--- src/rtl/sys_pkg.sv ---
// sys_pkg: shared operand types and feed-state encoding for the systolic matmul datapath
package sys_pkg;
    localparam int DATA_W = 8;
    localparam int ACC_W = 16;
    typedef logic [DATA_W-1:0] data_t;
    typedef enum logic {LOAD, FEED} feed_state_t;
endpackage

--- src/rtl/sys_in_skew.sv ---
// sys_in_skew: buffers one A/B matrix pair from a serial beat stream and replays it as zero-padded skewed wavefronts
// Ports: CLK/rst (sync, active-high); in_vld/in_rdy/a_in/b_in load handshake (beat n -> A[n%M][n/M], B[n/M][n%M]);
//        arr_vld/arr_rdy wavefront handshake; arr_a row lanes, arr_b column lanes; arr_first/arr_last mark t=0 and t=3M-3.
module sys_in_skew #(
    parameter int M = 3,
    parameter int DATA_W = sys_pkg::DATA_W
) (
    input  logic                CLK,
    input  logic                rst,
    input  logic                in_vld,
    output logic                in_rdy,
    input  logic [DATA_W-1:0]   a_in,
    input  logic [DATA_W-1:0]   b_in,
    output logic                arr_vld,
    input  logic                arr_rdy,
    output logic [M*DATA_W-1:0] arr_a,
    output logic [M*DATA_W-1:0] arr_b,
    output logic                arr_first,
    output logic                arr_last
);
    import sys_pkg::*;
    localparam int NW = (M * M > 1) ? $clog2(M * M) : 1;
    localparam int TW = (3 * M - 2 > 1) ? $clog2(3 * M - 2) : 1;
    localparam int KW = (M > 1) ? $clog2(M) : 1;
    feed_state_t state;
    logic [NW-1:0] n;
    logic [KW-1:0] ii, kk;
    logic [TW-1:0] t;
    logic [DATA_W-1:0] a_buf [M][M];
    logic [DATA_W-1:0] b_buf [M][M];
    logic load_fire, feed_fire, n_last, t_last;
    assign load_fire = (state == LOAD) && in_vld;
    assign feed_fire = (state == FEED) && arr_rdy;
    assign n_last = n == NW'(M * M - 1);
    assign t_last = t == TW'(3 * M - 3);
    // ii/kk track n%M and n/M incrementally so no divider is needed
    always_ff @(posedge CLK) begin
        if (load_fire) begin
            a_buf[ii][kk] <= a_in;
            b_buf[kk][ii] <= b_in;
        end
    end
    always_ff @(posedge CLK) begin
        if (rst) begin
            state <= LOAD;
            n <= '0;
            ii <= '0;
            kk <= '0;
            t <= '0;
        end else if (load_fire) begin
            n <= n_last ? '0 : n + 1'b1;
            ii <= (ii == KW'(M - 1)) ? '0 : ii + 1'b1;
            kk <= n_last ? '0 : (ii == KW'(M - 1)) ? kk + 1'b1 : kk;
            t <= '0;
            state <= n_last ? FEED : LOAD;
        end else if (feed_fire) begin
            t <= t_last ? '0 : t + 1'b1;
            state <= t_last ? LOAD : FEED;
        end
    end
    assign in_rdy = state == LOAD;
    assign arr_vld = state == FEED;
    assign arr_first = arr_vld && (t == '0);
    assign arr_last = arr_vld && t_last;
    // lane i carries element index t-i while it lies inside the matrix, zero in the skew triangles
    for (genvar i = 0; i < M; i++) begin : g_lane
        logic [KW-1:0] idx;
        logic hit;
        assign idx = KW'(t - TW'(i));
        assign hit = arr_vld && (t >= TW'(i)) && (t < TW'(i + M));
        assign arr_a[DATA_W*i +: DATA_W] = hit ? a_buf[i][idx] : '0;
        assign arr_b[DATA_W*i +: DATA_W] = hit ? b_buf[idx][i] : '0;
    end
endmodule

--- config.mk ---
export PLATFORM = ihp-sg13g2
export DESIGN_NAME = sys_in_skew
export DESIGN_NICKNAME = d
export VERILOG_FILES = /design/src/rtl/sys_pkg.sv /design/src/rtl/sys_in_skew.sv
export SDC_FILE = /design/constraint.sdc
export NUM_CORES = 1
export LEC_CHECK = 0
export BUFFER_PORTS_ARGS = -buffer_cell sg13g2_buf_1
export CORE_MARGIN = 25
export CORE_UTILIZATION = 50
export DETAILED_ROUTE_END_ITERATION = 8
export GPL_TIMING_DRIVEN = 0
export PLACE_DENSITY_LB_ADDON = 0.2
export SLEW_MARGIN = 30
export SYNTH_ARGS = -nofsm -noshare
export SYNTH_HDL_FRONTEND = slang
export SYNTH_SLANG_ARGS = --single-unit
--- constraint.sdc ---
create_clock -name CLK -period 2.09 [get_ports CLK]
set_input_delay 0.209 -clock CLK [delete_from_list [all_inputs] [get_ports CLK]]
set_output_delay 0.209 -clock CLK [all_outputs]
set_load 0.01 [all_outputs]
--- ihp-sg13g2_excerpts/config.mk ---
# Excerpt of ihp-sg13g2/config.mk
# The design's config.mk overrides what is set with ?=.
export DONT_USE_CELLS += \
sg13g2_lgcp_1 \
sg13g2_sighold \
sg13g2_slgcp_1 \
sg13g2_dfrbp_2
export CORE_MARGIN ?= 17.5
export PLACE_DENSITY ?= 0.65
export MIN_ROUTING_LAYER    ?= Metal2
export MAX_ROUTING_LAYER    ?= Metal5
--- ihp-sg13g2_excerpts/tech.lef ---
# Excerpt of ihp-sg13g2/lef/sg13g2_tech.lef
LAYER Metal1
  TYPE ROUTING ;
  DIRECTION HORIZONTAL ;
  PITCH 0.42 ;
  WIDTH 0.16 ;
END Metal1
LAYER Metal2
  TYPE ROUTING ;
  DIRECTION VERTICAL ;
  PITCH 0.48 ;
  WIDTH 0.20 ;
END Metal2
LAYER Metal3
  TYPE ROUTING ;
  DIRECTION HORIZONTAL ;
  PITCH 0.42 ;
  WIDTH 0.20 ;
END Metal3
LAYER Metal4
  TYPE ROUTING ;
  DIRECTION VERTICAL ;
  PITCH 0.48 ;
  WIDTH 0.20 ;
END Metal4
LAYER Metal5
  TYPE ROUTING ;
  DIRECTION HORIZONTAL ;
  PITCH 0.42 ;
  WIDTH 0.20 ;
END Metal5
# Excerpt of ihp-sg13g2/lef/sg13g2_stdcell.lef
SITE CoreSite
  CLASS CORE ;
  SIZE 0.48 BY 3.78 ;
END CoreSite
--- ihp-sg13g2_excerpts/setRC.tcl ---
# Excerpt of ihp-sg13g2/setRC.tcl
# kohm/um and pF/um, for estimates until the routed wires are extracted.
set_layer_rc -layer Metal2 -resistance 2.53519E-03 -capacitance 1.69121E-04
set_layer_rc -layer Metal3 -resistance 1.54329E-03 -capacitance 1.82832E-04
set_layer_rc -layer Metal4 -resistance 6.31424E-04 -capacitance 1.66454E-04
set_layer_rc -layer Metal5 -resistance 6.84051E-04 -capacitance 8.57431E-05
set_wire_rc -signal -resistance 2.07259E-03 -capacitance 1.73072E-04
set_wire_rc -clock -resistance 2.48603E-03 -capacitance 1.44812E-04
--- ihp-sg13g2_excerpts/cells.lib ---
/* Parts of the Liberty data used for synthesis and timing (excerpt, values as in the source). It
   holds, for a selection of cell families, the type with the most instances after synthesis of run
   1. It also covers part of the worst setup path after synthesis of run 1. Delay tables are given
   for some arcs of that path. Further tables are examples, with their first few index points only.
   Everything else is left out. */
/* ihp-sg13g2/lib/sg13g2_stdcell_typ_1p20V_25C.lib */
library (sg13g2_stdcell_typ_1p20V_25C) {
  delay_model : table_lookup;
  capacitive_load_unit (1,pf);
  leakage_power_unit : "1pW";
  time_unit : "1ns";
  voltage_unit : "1V";
  nom_temperature : 25;
  nom_voltage : 1.2;
  operating_conditions (sg13g2_stdcell_typ_1p20V_25C) {
    process : 1;
    temperature : 25;
    voltage : 1.2;
  }
  lu_table_template (TIMING_DELAY_7x7ds1) {
    variable_1 : input_net_transition;
    variable_2 : total_output_net_capacitance;
  }
  power_lut_template (passive_POWER_7x1ds1) {
    variable_1 : input_transition_time;
  }
  cell (sg13g2_buf_16) {
    area : 45.36;
    pin (X) {
      direction : "output";
      function : "A";
      timing () {
        related_pin : "A";
        timing_sense : positive_unate;
        timing_type : combinational;
        cell_rise (TIMING_DELAY_7x7ds1) {
          index_1 ("0.0186, 0.0966, 0.174, 0.3294, 0.6408, 1.263, 2.5074");
          index_2 ("0.001, 0.3744, 0.624, 1.0368, 1.728, 2.88, 4.8");
          values ( \
            "0.0559696, 0.129942, 0.174003, 0.246122, 0.366899, 0.567565, 0.901839", \
            "0.09361, 0.168776, 0.212744, 0.284899, 0.405533, 0.606663, 0.940961", \
            "0.118026, 0.195208, 0.238981, 0.311206, 0.431669, 0.632459, 0.966917", \
            "0.153532, 0.234971, 0.278392, 0.350112, 0.470125, 0.670778, 1.00496", \
            "0.20233, 0.294003, 0.336776, 0.408536, 0.527923, 0.72739, 1.06152", \
            "0.267844, 0.375442, 0.419163, 0.490642, 0.60992, 0.808407, 1.14129", \
            "0.357741, 0.487835, 0.534002, 0.609052, 0.728364, 0.926306, 1.25873" \
          );
        }
      }
    }
    pin (A) {
      direction : "input";
      capacitance : 0.0170499;
    }
  }
  cell (sg13g2_dfrbpq_1) {
    area : 48.9888;
    cell_leakage_power : 510.516;
    pin (Q) {
      direction : "output";
      function : "IQ";
      timing () {
        related_pin : "CLK";
        timing_sense : non_unate;
        timing_type : rising_edge;
        cell_fall (TIMING_DELAY_7x7ds1) {
          index_1 ("0.0186, 0.0966, 0.174, 0.3294, 0.6408, 1.263, 2.5074");
          index_2 ("0.001, 0.0234, 0.039, 0.0648, 0.108, 0.18, 0.3");
          values ( \
            "0.154285, 0.209118, 0.243731, 0.300859, 0.396453, 0.555453, 0.820278", \
            "0.191894, 0.246853, 0.281603, 0.338701, 0.434144, 0.593605, 0.857955", \
            "0.217177, 0.272107, 0.306819, 0.363899, 0.459339, 0.618299, 0.883161", \
            "0.253708, 0.308658, 0.343414, 0.400468, 0.495945, 0.654813, 0.919667", \
            "0.304544, 0.359502, 0.394272, 0.451322, 0.546755, 0.705678, 0.97054", \
            "0.373717, 0.428682, 0.463415, 0.520528, 0.615938, 0.774976, 1.03977", \
            "0.460282, 0.51517, 0.549932, 0.607023, 0.702482, 0.861511, 1.12629" \
          );
        }
      }
    }
    pin (CLK) {
      direction : "input";
      capacitance : 0.00276968;
      internal_power () {
        rise_power (passive_POWER_7x1ds1) {
          index_1 ("0.0186, 0.0966");
          values ( \
            "0.0110468, 0.0106605" \
          );
        }
      }
    }
    pin (D) {
      direction : "input";
      capacitance : 0.00141962;
    }
    pin (RESET_B) {
      direction : "input";
      capacitance : 0.00508666;
    }
    ff (IQ,IQN) {
      clear : "RESET_B'";
      clocked_on : "CLK";
      next_state : "D";
    }
  }
  cell (sg13g2_mux2_1) {
    area : 18.144;
    cell_leakage_power : 246.339;
    pin (X) {
      direction : "output";
      function : "(!S*A0)+(S*A1)";
    }
    pin (A0) {
      direction : "input";
      capacitance : 0.00278055;
    }
    pin (A1) {
      direction : "input";
      capacitance : 0.00288461;
    }
    pin (S) {
      direction : "input";
      capacitance : 0.00505031;
    }
  }
  cell (sg13g2_nand2b_2) {
    area : 14.5152;
    pin (Y) {
      direction : "output";
      function : "!(!A_N*B)";
      timing () {
        related_pin : "A_N";
        timing_sense : positive_unate;
        timing_type : combinational;
        cell_fall (TIMING_DELAY_7x7ds1) {
          index_1 ("0.0186, 0.0966, 0.174, 0.3294, 0.6408, 1.263, 2.5074");
          index_2 ("0.001, 0.0468, 0.078, 0.1296, 0.216, 0.36, 0.6");
          values ( \
            "0.0842136, 0.188233, 0.254974, 0.364938, 0.548765, 0.855287, 1.36588", \
            "0.122387, 0.226631, 0.293458, 0.40356, 0.587554, 0.894106, 1.40512", \
            "0.148539, 0.254066, 0.320917, 0.431082, 0.615266, 0.92166, 1.43262", \
            "0.18721, 0.295218, 0.362141, 0.472347, 0.656424, 0.963047, 1.47398", \
            "0.240283, 0.354225, 0.421262, 0.53126, 0.715459, 1.02227, 1.53309", \
            "0.305728, 0.43165, 0.497936, 0.608675, 0.79228, 1.09934, 1.60973", \
            "0.386684, 0.53154, 0.601177, 0.71073, 0.894434, 1.20021, 1.71059" \
          );
        }
      }
    }
    pin (A_N) {
      direction : "input";
      capacitance : 0.00219968;
    }
    pin (B) {
      direction : "input";
      capacitance : 0.00561566;
    }
  }
  cell (sg13g2_nor2_1) {
    area : 7.2576;
    cell_leakage_power : 82.9235;
    pin (Y) {
      direction : "output";
      function : "!(A+B)";
    }
    pin (A) {
      direction : "input";
      capacitance : 0.00304068;
    }
    pin (B) {
      direction : "input";
      capacitance : 0.00291906;
    }
  }
}
Use of the excerpt's cells after synthesis of run 1
instances and area
  library cell                   number  area of all instances (um2)
  mux2_1                         189     3429.2
  dfrbpq_1                       158     7740.2
  nor2_1                         56      406.4
  buf_16                         1       45.4
  nand2b_2                       1       14.5
  types not in the excerpt (29)  198     2199.6
  all cells                      603     13835.3

Cell delays on the worst setup path before layout of run 1
OpenSTA, ideal clock, no wires.

launch
  path kind = register to register
  launch clock arrival = 0.0000 ns

arcs
  library cell  pins      transitions   input transition (ns)  load capacitance (pF)  cell delay (ns)
  dfrbpq_1      CLK to Q  rise to fall  0.0000                 0.0314                 0.2180
  nand2b_2      A_N to Y  fall to fall  0.1026                 0.0084                 0.1413
  buf_8         A to X    fall to fall  0.0421                 0.0315                 0.0851
  nor3_2        C to Y    fall to rise  0.0281                 0.0102                 0.0911
  and3_1        C to X    rise to rise  0.1027                 0.0087                 0.1598
  buf_8         A to X    rise to rise  0.0544                 0.0479                 0.0917
  buf_16        A to X    rise to rise  0.0384                 0.0510                 0.0755
  mux2_1        S to X    rise to fall  0.0274                 0.0014                 0.1437

end of the path
  arrival time = 1.0062 ns
  data required time = 1.9678 ns
  path slack = 0.9617 ns

==> results of run 1 <==
-- logic make-up after synthesis --
group / Yosys count / share of synthesized area
multiplexers: 195 / 0.257
flip-flops: 158 / 0.559
AND/OR/NAND/NOR: 116 / 0.0736
buffers and inverters: 67 / 0.0611
AO/OA/AOI/OAI: 64 / 0.0467
XOR/XNOR: 2 / 0.00210
other: 1 / 0.000525
-- layout make-up --
type,count,area share
clock inverters,2,0.000628
multi-input cells,377,0.302
tie cells,158,0.0661
repair buffers,109,0.0489
clock buffers,49,0.0868
flip-flops and latches,158,0.446
plain buffers,62,0.0471
inverters,5,0.00167
-- sequential cells by signal, summed over array words and instances (netlist names), named ones only --
register and count:
a_buf 72, b_buf 72, n 4, t 3
ii 2, kk 2, arr_vld 1
-- power by group --
part	internal, mW	switching, mW	total (mW)
registers	4.58	0.133	4.71
clock network	2.27	1.02	3.29
logic	0.317	0.196	0.514
-- Yosys cell counts (5+ instances only) --
cell / n
mux2_1: 189
dfrbpq_1: 158
nor2_1: 56
a22oi_1: 34
buf_1: 28
buf_8: 17
a21oi_1: 16
nor2b_1: 14
o21ai_1: 13
buf_2: 12
nand2b_1: 10
mux2_2: 6
nand2_1: 6
and2_1: 5
nand3_1: 5
-- layer usage --
layer	share of wire	up-vias
Metal5	0	-
Metal3	0.41	71
Metal4	0.026	0
Metal2	0.56	2406
Metal1	-	2710
-- worst reg2reg max path, delay by kind of cell (launching register included) --
kind                   cells  stage delay, ns
AND/OR/NAND/NOR            3            0.49
buffers and inverters      5            0.68
flip-flops                 1            0.24
multiplexers               1            0.23
-- worst min path at each step --
stage | slack (ns) | cells past startpoint | end | startpoint
floorplan | 0.27 | 1 | n[3] | rst
global placement | 0.31 | 1 | b_buf[2][6] | b_buf[2][6]
detailed placement | 0.31 | 1 | b_buf[2][19] | b_buf[2][19]
CTS | 0.01 | 2 | b_buf[1][7] | b_in[7]
global route | 0.003 | 2 | b_buf[1][7] | b_in[7]
finish | 0.04 | 2 | b_buf[1][7] | b_in[7]
-- stage by stage --
step	hold slack [ns]	cell area, sq um	cells	utilization	power [mW]
finish	0.0382	17300	920	0.644	8.52
global route	0.00282	17300	920	0.644	8.75
CTS	0.0135	17300	915	0.642	8.53
detailed placement	0.309	15700	862	0.584	5.24
global placement	0.307	15400	815	0.571	5.19
floorplan	0.268	15000	760	-	5.11
-- timing repair --
| item | in CTS | in global routing |
|---|---|---|
| endpoints found under the hold margin | 3 | 0 |
| resized for setup | 8 | 5 |
| setup buffers | 0 | 5 |
| hold buffers | 2 | 0 |
| setup endpoints to repair | 25 | 31 |
| pin swaps | 0 | 0 |
==> impl_metrics.toml, run 1 <==
[synth]
syn_avg_cell_area_sq_um = 22.9
synth-seq-cells = 158
syn_inst = 603
synth_cell_types = 34
synth_warnings = 1
synth_area_sq_um = 13800
synth.area.top_cells = "dfrbpq_1 56%, mux2_1 25%, nor2_1 2.9%, buf_8 2.9%, a22oi_1 2.7%"
synth_top_area_share = 0.559
synth_top_area_cell = "dfrbpq_1"
ys_seq_area_frac = 0.559
ys.flop_type = "dfrbpq_1"

[worst_setup_path]
critPathMaxStageDelay_ns = 0.21
end_kind = "primary output"
cp_num_buf_inv = 6
r2r-end = "a_buf[2][2]"
critPathCapture = "arr_a[5]"
cp.arrival_ns = 1.77
cp_slowest_cell = "dfrbpq_1"
path_cells = "buf_2 -> buf_4 -> inv_2 -> buf_2 -> nor2_2 -> buf_4 -> a22oi_1 -> nor2_1 -> buf_1"
reg2regPathDepth = 9
worstPathMaxFanout = 8
timing.reg2reg.setup_slack_ns = 0.35
cp-startpoint = "t[0]"
cp_top_family = "buffers and inverters"
worstSetupPathType = "flip-flop to primary output"
cp.depth = 9
critPathRequiredTime_ns = 1.88
cp-start-kind = "flip-flop"
reg2reg_from = "arr_vld"

[global_route]
grt_max_degree = 17
grt_pass1_wl_microns = 43100
antenna_found_initial = 0
grtUsagemetal4 = 0.00489
metal3_usage = 0.123
grt_usage = 0.0817
overflow = 0
top_usage_layer = "Metal2"
groute.layer.metal2.usage = 0.209
grt_pass1_vias = 5679

[finish]
final_cell_mix = "189 x mux2_1, 158 x dfrbpq_1, 158 x tiehi"
multiInputGateArea_sq_um = 5240
layout.nets = 940
seq_area_sq_um = 7740
fill_cells = 1286
syn_to_final_growth_pct = 25.3
final_common_cell = "mux2_1"
diodes = 0
layout-drive-gt1-share = 0.120

[sta]
worst_pin_slew_ns = 0.321
relSlewSlack = 0.872
drv_fanout = 1
finalSetupTns_ns = 0
period_minus_slack_ns = 1.98
fin_skew_ns = 0.00465
worst_slack_ns = 0.114
fin_crit_sh = 0.945
setup_viol = 0
maxSlewViolCount = 0
rsz0062_at_grt = "no"
max_freq_mhz = 506
hold_viol = 0

[clock_network]
cts.sinks = 158
htree_levels = 5
cts-root-buf = "buf_8"
clock_latency_ns = 0.37
numCtsBuffers = 49
cts_tree = "built"
path_clk_slew_ns = 0.02
cts_max_path_buffers = 3

[placement]
port-buffer-count = 55
place.gp.congestion = 0.481
place_ws_ns = 0.123
place.detailed.hpwl_microns = 21800

[floorplanning]
die-height_microns = 216
pin_count = 72
die-area_sq_um = 46800
n_tap_cell = 0
die-width_microns = 216
start_util = 0.514
rows = 43
fp.coreArea_sq_um = 26900

[pwr]
ir_drop_v = 0.00765
cellLeakagePower_nw = 719
power_density_nw_per_um2 = 491

[routing]
drt_first_iter_violations = 296
route.metal3.wl_microns = 11800
wl_metal2_microns = 16100
wl_per_cell_microns = 31.2
drcViolationCount = 0
routed_wl_microns = 28700
first_pass_iters = 4
vias = 5187
viasPerCell = 5.64
ant_nets = 0
metal4_length_microns = 741

[hold_path]
hp-class = "primary input to flip-flop"

[flow_run]
maxCapViolCount = 0

[outcome]
violations = "max-fanout violations"
outcome = "finished with violations"
Power figures use the tool's default switching activity.
==> run 2: changes to the inputs <==
Settings changed: CORE_ASPECT_RATIO from default to 2, REMOVE_ABC_BUFFERS from default to 1.
==> run 2 against run 1 <==
  * The run still ends with max-fanout violations unresolved
  * Total power shrank 0.53%
  * Routed wire length is 4.2% lower
  * Clock-buffer cell count stayed put
  * Largest cell class unchanged
==> impl_metrics.toml, run 2 (synthesis gave the netlist of run 1 again) <==
[sta]
worst_pin_slew_ns = 0.335
max_freq_mhz = 515
drv_fanout = 1
hold_viol = 0
maxSlewViolCount = 0
relSlewSlack = 0.867
period_minus_slack_ns = 1.94
hold_ws_ns = 0.0393
rsz0062_at_grt = "no"
finalSetupTns_ns = 0
setup_viol = 0
fin_crit_sh = 0.929
fin_skew_ns = 0.00815

[worst_setup_path]
reg2reg_from = "arr_vld"
critPathMaxStageDelay_ns = 0.17
r2r-end = "b_buf[2][4]"
reg2regPathDepth = 6
worstPathMaxFanout = 8
path_common_cell = "buf_4"
worstSetupPathType = "flip-flop to primary output"
timing.reg2reg.setup_slack_ns = 0.56
cp.arrival_ns = 1.73
end_kind = "primary output"
critPathRequiredTime_ns = 1.88
cp_slowest_cell = "dfrbpq_1"
cp-start-kind = "flip-flop"
path_cells = "buf_1 -> buf_2 -> buf_4 -> buf_4 -> and2_2 -> buf_4 -> or2_2 -> nor2_1 -> buf_1"

[global_route]
antenna_found_initial = 0
grt_usage = 0.0786
grt_pass1_wl_microns = 41900
grt_max_degree = 17
overflow = 0
grt_pass1_vias = 5610

[routing]
drcViolationCount = 0
wl_per_cell_microns = 30.9
viasPerCell = 5.77
vias = 5131
ant_nets = 0
first_pass_iters = 4
routed_wl_microns = 27500
drt_first_iter_violations = 228

[flow_run]
maxCapViolCount = 0

[hold_path]
min_from = "b_in[1]"
holdPathStages = 2
hp-class = "primary input to flip-flop"
hold_end = "b_buf[1][9]"

[finish]
final_common_cell = "mux2_1"
final_cell_mix = "189 x mux2_1, 158 x dfrbpq_1, 158 x tiehi"
syn_to_final_growth_pct = 21.2
reg.largest.list = "a_buf x72, b_buf x72, n x4"
layout.nets = 910
layout-drive-gt1-share = 0.0899
final_cell_area_sq_um = 16800
diodes = 0

[outcome]
outcome = "finished with violations"
violations = "max-fanout violations"

[pwr]
pwr-share-seq = 0.556
internal-power_mw = 7.15
ir_drop_v = 0.0101
cellLeakagePower_nw = 749
power.switching_mw = 1.32
power_density_nw_per_um2 = 505
share_comb_of_total_power = 0.058
switching_share = 0.156
clockPowerShare = 0.386

[clock_network]
numCtsBuffers = 49
cts_max_path_buffers = 3
cts.sinks = 158
clock_latency_ns = 0.37
path_clk_slew_ns = 0.03
cts_setup_buffers = 0
cts_tree = "built"
cts-root-buf = "buf_8"
htree_levels = 5

[placement]
place.detailed.hpwl_microns = 20800
port-buffer-count = 71
place.gp.congestion = 0.516
place_area_sq_um = 15200

[floorplanning]
start_util = 0.512
n_tap_cell = 0
die-height_microns = 285
rows = 61
die-width_microns = 168
die-area_sq_um = 47800
pin_count = 72
fp.coreArea_sq_um = 27000
[run 2: cell types whose count changed in the layout (fill, tap and decap cells not counted), moves of 2 or more]
| cell | previous run | this run |
|---|---|---|
| buf_2 | 17 | 5 |
| buf_8 | 50 | 33 |
| buf_1 | 126 | 129 |
| buf_4 | 8 | 6 |
[run 2: cell type report]
cell class	instances	area (sq um)
sequential	158	7740
clock buffer	49	1500
multi-input combinational	377	5250
timing repair buffer	141	1090
fill	1326	10200
clock inverter	2	10.9
tie	158	1150
inverter	5	29.0
[run 2: critical path, delay by kind of cell (launching register included)]
| kind | cells | cell delay (ns) |
|---|---|---|
| buffers and inverters | 6 | 0.81 |
| and+or+nand+nor | 3 | 0.39 |
| DFF | 1 | 0.17 |
[run 2: per-stage QoR]
| step | std cells | power [mW] | util | worst slack, ns |
|---|---|---|---|---|
| 5_1_grt | 890 | 8.71 | 0.621 | 0.0156 |
| 6_report | 890 | 8.47 | 0.621 | 0.147 |
| 4_1_cts | 890 | 8.48 | 0.620 | 0.0285 |
| 3_3_place_gp | 769 | 5.16 | 0.543 | -0.846 |
| 2_1_floorplan | 698 | 5.07 | - | 0.284 |
| 3_5_place_dp | 838 | 5.21 | 0.562 | -0.0842 |
[run 2: power by group through the flow]
| stage | registers (mW) | clock network [mW] | logic (mW) |
|---|---|---|---|
| 5_1_grt | 4.73 | 3.44 | 0.538 |
| 6_report | 4.71 | 3.27 | 0.491 |
| 2_1_floorplan | 4.69 | 0 | 0.381 |
| 4_1_cts | 4.71 | 3.29 | 0.484 |
| 3_3_place_gp | 4.72 | 0 | 0.446 |
| 3_5_place_dp | 4.74 | 0 | 0.474 |
[run 2: worst max path at each step]
stage / from / endpoint / slack, ns / depth (start not counted)
after detailed placement: t[1] / arr_b[3] / -0.08 / 9
after CTS: t[1] / arr_b[17] / 0.03 / 10
after global routing: t[1] / arr_a[21] / 0.02 / 9
final: t[1] / arr_b[6] / 0.15 / 9
after floorplan: t[1] / arr_a[10] / 0.28 / 3
after global placement: t[1] / arr_b[11] / -0.85 / 4
[run 2: metal layers]
layer	wire length, microns	global-route usage	vias to the layer above
Metal1	-	-	2665
Metal2	15400	0.206	2355
Metal3	11400	0.117	107
Metal4	651	0.00122	4
Metal5	3	0	-
[run 2: timing repair]
action	4_1_cts	5_1_grt
gates resized for setup	11	8
endpoints found under the setup margin	32	21
hold buffers	1	0
endpoints found under the hold margin	1	0
==> run 3: changes to the inputs <==
Settings changed: RECOVER_POWER from default to 50.
==> run 3 against run 2 <==
  * The run still ends with max-fanout violations unresolved
  * Die area did not move
  * Core utilization fell by 0.19 points
  * Routed wire length fell by 0.24%
  * Highest routed layer is now Metal4
==> impl_metrics.toml, run 3 (synthesis gave the netlist of run 1 again) <==
[outcome]
outcome = "finished with violations"
violations = "max-fanout violations"

[routing]
wl_per_cell_microns = 30.8
ant_nets = 0
viasPerCell = 5.77
drcViolationCount = 0
first_pass_iters = 4
routed_wl_microns = 27400
drt_first_iter_violations = 241
vias = 5136

[worst_setup_path]
worstSetupPathType = "flip-flop to primary output"
cp_num_buf_inv = 6
cp-startpoint = "t[1]"
path_cells = "buf_1 -> buf_2 -> buf_4 -> buf_4 -> and2_2 -> buf_4 -> or2_2 -> nor2_1 -> buf_1"
timing.reg2reg.setup_slack_ns = 0.25
cp.arrival_ns = 1.73
cp_slowest_cell = "dfrbpq_1"
critPathRequiredTime_ns = 1.88
critPathMaxStageDelay_ns = 0.17
reg2reg_from = "arr_vld"
cp_top_family = "buffers and inverters"
r2r-end = "b_buf[2][12]"
path_common_cell = "buf_4"
cp-start-kind = "flip-flop"
end_kind = "primary output"
reg2regPathDepth = 5
worstPathMaxFanout = 8

[sta]
rsz0062_at_grt = "no"
maxSlewViolCount = 0
worst_pin_slew_ns = 0.407
hold_viol = 0
setup_viol = 0
worst_slack_ns = 0.152
max_freq_mhz = 516
finalSetupTns_ns = 0
fin_crit_sh = 0.927
drv_fanout = 1
period_minus_slack_ns = 1.94
fin_skew_ns = 0.00699
relSlewSlack = 0.838

[floorplanning]
die-height_microns = 285
rows = 61
n_tap_cell = 0
die-width_microns = 168
pin_count = 72
fp.coreArea_sq_um = 27000
die-area_sq_um = 47800
start_util = 0.512

[global_route]
grt_usage = 0.0786
grt_pass1_wl_microns = 41900
grt_max_degree = 17
antenna_found_initial = 0
grt_pass1_vias = 5610
overflow = 0

[clock_network]
cts_tree = "built"
clock_latency_ns = 0.37
path_clk_slew_ns = 0.03
cts_setup_buffers = 0
cts_max_path_buffers = 3
cts-root-buf = "buf_8"
htree_levels = 5
numCtsBuffers = 49
cts.sinks = 158

[hold_path]
hold_end = "b_buf[1][9]"
hp-class = "primary input to flip-flop"
min_from = "b_in[1]"
holdPathStages = 2

[finish]
syn_to_final_growth_pct = 20.8
layout.nets = 910
reg.largest.list = "a_buf x72, b_buf x72, n x4"
final_cell_mix = "189 x mux2_1, 158 x dfrbpq_1, 158 x tiehi"
fill_cells = 1335
final_common_cell = "mux2_1"
diodes = 0
layout-drive-gt1-share = 0.0809
postLayoutCoreUtil = 0.619

[flow_run]
maxCapViolCount = 0

[pwr]
power_density_nw_per_um2 = 507
p_total_mw = 8.47
cellLeakagePower_nw = 750
ir_drop_v = 0.0101

[placement]
place_ws_ns = -0.0842
place.detailed.hpwl_microns = 20800
port-buffer-count = 71
place.gp.congestion = 0.516
==> run 3: routing by layer <==
layer / wire, microns / share of wire / track usage
Metal5: 0 / 0 / 0
Metal4: 822 / 0.030 / 0.00122
Metal3: 11400 / 0.42 / 0.117
Metal2: 15200 / 0.55 / 0.206
==> run 3: area by class of cell <==
| type | instances | area, sq um | area share |
|---|---|---|---|
| Sequential cell | 158 | 7740 | 0.463 |
| Multi-Input combinational cell | 377 | 5200 | 0.311 |
| Clock buffer | 49 | 1500 | 0.0900 |
| Tie cell | 158 | 1150 | 0.0686 |
| Timing Repair Buffer | 141 | 1090 | 0.0649 |
| Inverter | 5 | 27.2 | 0.00163 |
| Clock inverter | 2 | 10.9 | 0.000651 |
==> run 3: report_power, final <==
part           switching (mW)  internal, mW
Sequential              0.128          4.58
Combinational           0.190         0.298
Clock                    1.00          2.27
Total                    1.32          7.15
==> run 3: worst max path at each step <==
stage / to / slack [ns] / cells after the start
finish: arr_b[6] / 0.15 / 9
global route: arr_a[5] / 0.01 / 9
CTS: arr_b[17] / 0.03 / 10
detailed placement: arr_b[3] / -0.08 / 9
global placement: arr_b[11] / -0.85 / 4
floorplan: arr_a[10] / 0.28 / 3
==> run 3: what timing repair did <==
action	4_1_cts	5_1_grt
setup endpoints to repair	32	21
endpoints found under the hold margin	1	0
resized for setup	11	8
hold buffers	1	0
gates cloned	0	0
==> run 3: per-stage QoR <==
stage	hold WS, ns	std cells	cell area [sq um]
2_1_floorplan	0.262	698	14200
3_3_place_gp	0.306	769	14700
3_5_place_dp	0.308	838	15200
4_1_cts	0.0180	890	16700
5_1_grt	0.00936	890	16700
6_report	0.0388	890	16700
